<file path="config.mk">
export PLATFORM = ihp-sg13g2
export DESIGN_NAME = text_ram_arbiter
export DESIGN_NICKNAME = d
export VERILOG_FILES = /design/src/rtl/text_ram_arbiter_pkg.sv /design/src/rtl/text_ram_arbiter_clear_seq.sv /design/src/rtl/text_ram_arbiter.sv
export SDC_FILE = /design/constraint.sdc
export NUM_CORES = 1
export LEC_CHECK = 0
export BUFFER_PORTS_ARGS = -buffer_cell sg13g2_buf_2
export CORE_MARGIN = 17
export CORE_UTILIZATION = 46
export CTS_BUF_LIST = sg13g2_buf_2
export DETAILED_ROUTE_END_ITERATION = 12
export PLACE_DENSITY = 0.95
export SYNTH_ARGS = -nofsm -noshare
export SYNTH_HDL_FRONTEND = slang
export SYNTH_SLANG_ARGS = --single-unit
export TNS_END_PERCENT = 20
</file>
<file path="constraint.sdc">
create_clock -name vga_clk -period 1.4 [get_ports vga_clk]
set_clock_uncertainty 0.1 [all_clocks]
set_input_delay 0.07 -clock vga_clk [delete_from_list [all_inputs] [get_ports vga_clk]]
set_output_delay 0.07 -clock vga_clk [all_outputs]
set_load 0.02 [all_outputs]
</file>
<file path="src/rtl/text_ram_arbiter_pkg.sv">
// Shared constants and types for the text character RAM arbiter slice.
// Screen geometry, data widths, the return-tag and clear-state encodings.
package text_pkg;

  localparam int COLS   = 80;
  localparam int ROWS   = 40;
  localparam int DEPTH  = COLS * ROWS;
  localparam int ADDR_W = 12;
  localparam int DATA_W = 8;

  localparam logic [DATA_W-1:0] FILL_CHAR = 8'h20;
  localparam logic [ADDR_W-1:0] DEPTH_A   = ADDR_W'(DEPTH);
  localparam logic [ADDR_W-1:0] LAST_A    = ADDR_W'(DEPTH - 1);

  typedef enum logic [1:0] {RT_NONE, RT_VID, RT_HOST} rtag_t;

  typedef enum logic {CLR_IDLE, CLR_RUN} clr_state_t;

  function automatic logic in_range(input logic [ADDR_W-1:0] addr);
    return addr < DEPTH_A;
  endfunction

endpackage

</file>
<file path="src/rtl/text_ram_arbiter_clear_seq.sv">
// Full-screen clear sequencer: walks the pointer 0..DEPTH-1, one write per
// unstalled cycle. Only instantiated when TEXT_CLEAR_EN is defined.
module text_clear_seq
  import text_pkg::*;
(
  input  logic              vga_clk,
  input  logic              rst,
  input  logic              start_i,
  input  logic              stall_i,
  output logic              busy_o,
  output logic              wr_en_o,
  output logic [ADDR_W-1:0] wr_addr_o,
  output clr_state_t        state_o
);

  clr_state_t        state_q, state_d;
  logic [ADDR_W-1:0] ptr_q, ptr_d;

  always_ff @(posedge vga_clk or posedge rst) begin
    if (rst) begin
      state_q <= CLR_IDLE;
      ptr_q   <= '0;
    end else begin
      state_q <= state_d;
      ptr_q   <= ptr_d;
    end
  end

  always_comb begin
    state_d = state_q;
    ptr_d   = ptr_q;
    case (state_q)
      CLR_IDLE: begin
        if (start_i) begin
          state_d = CLR_RUN;
          ptr_d   = '0;
        end
      end
      CLR_RUN: begin
        // A stalled cycle (video owns the RAM) leaves the pointer in place.
        if (!stall_i) begin
          ptr_d = ptr_q + ADDR_W'(1);
          if (ptr_q == LAST_A) begin
            state_d = CLR_IDLE;
            ptr_d   = '0;
          end
        end
      end
      default: state_d = CLR_IDLE;
    endcase
  end

  always_comb begin
    busy_o    = (state_q == CLR_RUN);
    wr_en_o   = (state_q == CLR_RUN) & ~stall_i;
    wr_addr_o = ptr_q;
    state_o   = state_q;
  end

endmodule

</file>
<file path="src/rtl/text_ram_arbiter.sv">
// Single-port text RAM owner: video > clear > host arbitration plus read-return
// routing. The optional clear sequencer is built when TEXT_CLEAR_EN is defined.
module text_ram_arbiter
  import text_pkg::*;
(
  input  logic              vga_clk,
  input  logic              rst,
  input  logic              vid_req,
  input  logic [ADDR_W-1:0] vid_addr,
  output logic [DATA_W-1:0] vid_data,
  output logic              vid_valid,
  input  logic              host_valid,
  output logic              host_ready,
  input  logic              host_we,
  input  logic [ADDR_W-1:0] host_addr,
  input  logic [DATA_W-1:0] host_wdata,
  output logic [DATA_W-1:0] host_rdata,
  output logic              host_rvalid,
  input  logic              clr_start,
  output logic              clr_busy,
  output logic              ram_en,
  output logic              ram_we,
  output logic [ADDR_W-1:0] ram_addr,
  output logic [DATA_W-1:0] ram_wdata,
  input  logic [DATA_W-1:0] ram_rdata
);

  logic              clr_wr_en;
  logic [ADDR_W-1:0] clr_addr;

`ifdef TEXT_CLEAR_EN
  clr_state_t clr_state;

  text_clear_seq u_clr (
    .vga_clk   (vga_clk),
    .rst       (rst),
    .start_i   (clr_start),
    .stall_i   (vid_req),
    .busy_o    (clr_busy),
    .wr_en_o   (clr_wr_en),
    .wr_addr_o (clr_addr),
    .state_o   (clr_state)
  );

  always_comb begin
    assert (!clr_busy || clr_state == CLR_RUN);
  end
`else
  logic unused_clr_start;
  assign unused_clr_start = clr_start;
  assign clr_busy         = 1'b0;
  assign clr_wr_en        = 1'b0;
  assign clr_addr         = '0;
`endif

  // Host handshake: a transfer happens on a cycle with host_valid & host_ready;
  // the host holds valid, we, addr and wdata stable until that cycle.
  logic host_acc;
  assign host_ready = host_valid & ~vid_req & ~clr_busy;
  assign host_acc   = host_valid & host_ready;

  rtag_t tag_d, tag_q;
  logic  zero_d, zero_q;
  logic  vid_in, host_in;

  assign vid_in  = in_range(vid_addr);
  assign host_in = in_range(host_addr);

  always_comb begin
    ram_en    = 1'b0;
    ram_we    = 1'b0;
    ram_addr  = '0;
    ram_wdata = '0;
    tag_d     = RT_NONE;
    zero_d    = 1'b0;
    if (vid_req) begin
      ram_en   = vid_in;
      ram_addr = vid_addr;
      tag_d    = RT_VID;
      zero_d   = ~vid_in;
    end else if (clr_wr_en) begin
      ram_en    = 1'b1;
      ram_we    = 1'b1;
      ram_addr  = clr_addr;
      ram_wdata = FILL_CHAR;
    end else if (host_acc) begin
      // Out-of-range host accesses are accepted but never reach the RAM.
      ram_en    = host_in;
      ram_we    = host_in & host_we;
      ram_addr  = host_addr;
      ram_wdata = host_wdata;
      if (!host_we) begin
        tag_d  = RT_HOST;
        zero_d = ~host_in;
      end
    end
  end

  logic [DATA_W-1:0] vid_hold_q, host_hold_q;
  logic [DATA_W-1:0] ret_data;

  always_ff @(posedge vga_clk or posedge rst) begin
    if (rst) begin
      tag_q       <= RT_NONE;
      zero_q      <= 1'b0;
      vid_hold_q  <= '0;
      host_hold_q <= '0;
    end else begin
      tag_q       <= tag_d;
      zero_q      <= zero_d;
      vid_hold_q  <= vid_data;
      host_hold_q <= host_rdata;
    end
  end

  assign ret_data    = zero_q ? '0 : ram_rdata;
  assign vid_valid   = (tag_q == RT_VID);
  assign host_rvalid = (tag_q == RT_HOST);
  assign vid_data    = vid_valid ? ret_data : vid_hold_q;
  assign host_rdata  = host_rvalid ? ret_data : host_hold_q;

endmodule

</file>
==> key figures <==
Outcome
  – Status: complete, no violations

Floorplanning
  – Core area: about 3800 sq um
  – DIE WIDTH: roughly 98 um
  – Initial core utilization: around half
  – Die height: about 98 um
  – Row cnt: 16
  – TAP cells: 0
  – Die ar.: ~9500 sq um
  – Ports: approximately 90

Final layout
  – Commonest non-fill, non-tap cell in the layout: buf_2
  – Nets: ~270
  – Fin cells: 220
  – Synth-to-Final Area Change: 44.8%
  – Share of layout cells above drive strength 1: around 42%
  – Most frequent cells in the layout: buf_2 (90), dfrbpq_1 (19), inv_1 (18), nand2_1 (18), o21ai_1 (18)
  – # fillers: between 200 and 250
  – Final instance area: 2700 sq um
  – ANT cells: 0

Setup path
  – Critical path startpoint category: flop
  – Crit-path max FO: 8
  – CP max-delay cell: dfrbpq_1
  – CP Capture Type: output port
  – CP top delay family: buffers and inverters
  – Worst path bufs/invs: 2
  – Max incr delay on CP: approximately 0.19 ns
  – R2R Setup Slk: 0.48 ns
  – Crit Path Category: reg2out
  – Worst-path cell chain: nand2b_1 > buf_1 > o21ai_1 > buf_2
  – Worst EP arrival: 1.00 ns
  – Worst EP required: 1.23 ns

Placement
  – Placed cell count: 209
  – Gpl congestion: slightly above 0.6
  – Dpl ws: between 0.4 and 0.5 ns
  – Post-DP HPWL: 4540 um
  – PortBufs: 85
  – Post-DP Area: about 2600 sq um

Timing
  – Final WS setup: between 0.2 and 0.25 ns
  – Max-slew violations: 0
  – RSZ-0062 raised after global routing: false
  – FMAX: roughly 860 MHz
  – Measured slew at the worst slew-check pin: between 0.15 and 0.2 ns
  – Max-fanout violation count: 0
  – Hold Fails Final Rpt: 0
  – Final min period: 1.17 ns
  – Period utilization: 83.3%
  – Relative slew slack: 92.6%
  – Setup tns final: 0 ns
  – Setup Viol. Count Final: 0

Power
  – Pwr Total: roughly 1.3 mW
  – Power per cell area: 498 nW/um^2
  – Leak: slightly below 90 nW
  – Worst vdd ir: between 3 and 4 mV

Global routing
  – Vias in the first global route: 1,195
  – GRT Overall Usage: 8.46%
  – Initial antenna violation count: 0
  – Largest net degree at the start of global routing: 9
  – First-pass GRT wire length: between 8000 and 9000 um
  – Overflow after GRT: 0

Synth
  – Syn_nets: about 170
  – Register area share after synthesis: roughly 50%
  – Post-Syn Area: approximately 1900 sq um
  – Post-synthesis register bit count: 19
  – Unique cell type count in the Yosys netlist: 17
  – Synth Instances: 120
  – Synth Area per Inst: about 16 sq um
  – Synth warn: 1

Routing
  – DRT iter0 DRCs: 82
  – Routed wire length: 5480 um
  – Drt first pass iters: 4
  – Vias/cell: approximately 5
  – DR WL/cell: 24.9 um
  – Via total after detailed routing: about 1,100
  – Residual DRC: 0
  – ANT nets after route: 0

Clock tree
  – CTS tree: built
  – Setup bufs post-CTS: 0
  – Clock slew at reported path FFs: ~0.060 ns
  – Clock buffer depth: 2
  – Clk Latency, worst-skew pair: 0.19 ns
  – Total CTS buffers: 5
  – Clock sinks: 19
  – H-tree levels: 2
  – Clk root buf: buf_2

Min path
  – Worst hold path type: in2reg

Job
  – Max Cap Viol: 0
what timing repair did:
action                                  CTS  global route
hold buffers                              3             2
endpoints found under the hold margin     2             2
gates resized for setup                   0             0
endpoints found under the setup margin    0             0
report_power, final:
part / switching [mW] / internal [mW] / total, mW
registers: 0.0139 / 0.822 / 0.836
clock network: 0.111 / 0.0731 / 0.184
logic: 0.191 / 0.136 / 0.326
Yosys cell counts (all sizes together):
cell / n / area, sq um
dfrbpq: 19 / 931
nand2b: 11 / 105
tielo: 1 / 7.26
o21ai: 18 / 163
and2: 8 / 72.6
buf: 8 / 154
nand2: 18 / 131
a21o: 1 / 12.7
nor2: 2 / 18.1
inv: 18 / 103
nor3: 4 / 36.3
a22oi: 12 / 130
stage by stage:
step / utilization, % / hold WS, ns
finish: 70.5 / 0.00558
global route: 70.5 / 0.0148
CTS: 69.6 / 0.000207
detailed placement: 67.0 / 0.105
global placement: 67.0 / 0.102
floorplan: - / 0.00223
logic make-up (layout without fill, tap and decap cells):
family	Yosys count	after routing	share of synthesized area [%]
simple gates	43	43	19.5
buf+inv	26	126	13.8
compound gates	31	31	16.4
other cells	1	1	0.389
flops	19	19	49.9
tightest hold or removal path, delay by kind of cell:
| family | cells | cell delay [ns] |
|---|---|---|
| simple gates | 1 | 0.05 |
| compound gates | 1 | 0.08 |
| buf+inv | 1 | 0.06 |
layout make-up:
type | count | area, sq um | area share, %
Timing Repair Buffer | 102 | 940 | 34.8
Sequential cell | 19 | 931 | 34.5
Multi-Input combinational cell | 74 | 670 | 24.8
Inverter | 18 | 103 | 3.83
Clock buffer | 5 | 45.4 | 1.68
Tie cell | 1 | 7.26 | 0.269
Clock inverter | 1 | 5.44 | 0.201
per-layer routing:
metal	vias up	track usage, %	wire (um)
Metal1	598	-	-
Metal2	492	17.4	2250
Metal3	18	16.2	3130
Metal4	0	0.313	95
Metal5	-	0	0
final timing paths:
path / startpoint / endpoint / cells after the start
worst max register to register: tag_q[1] / vid_hold_q[5] / 3
max in group asynchronous: rst / vid_hold_q[2] / 3
worst min-delay path: ram_rdata[1] / host_hold_q[1] / 3
worst min register to register: host_hold_q[6] / host_hold_q[6] / 2
worst max-delay path: tag_q[1] / vid_data[5] / 4
min in group asynchronous: rst / host_hold_q[2] / 2
flip-flops by register name, summed over array words and instances, names as in the netlist:
register and flops:
zero_q 1, host_hold_q 8, tag_q 2, vid_hold_q 8
No activity file was read; power rests on OpenSTA's default activity.
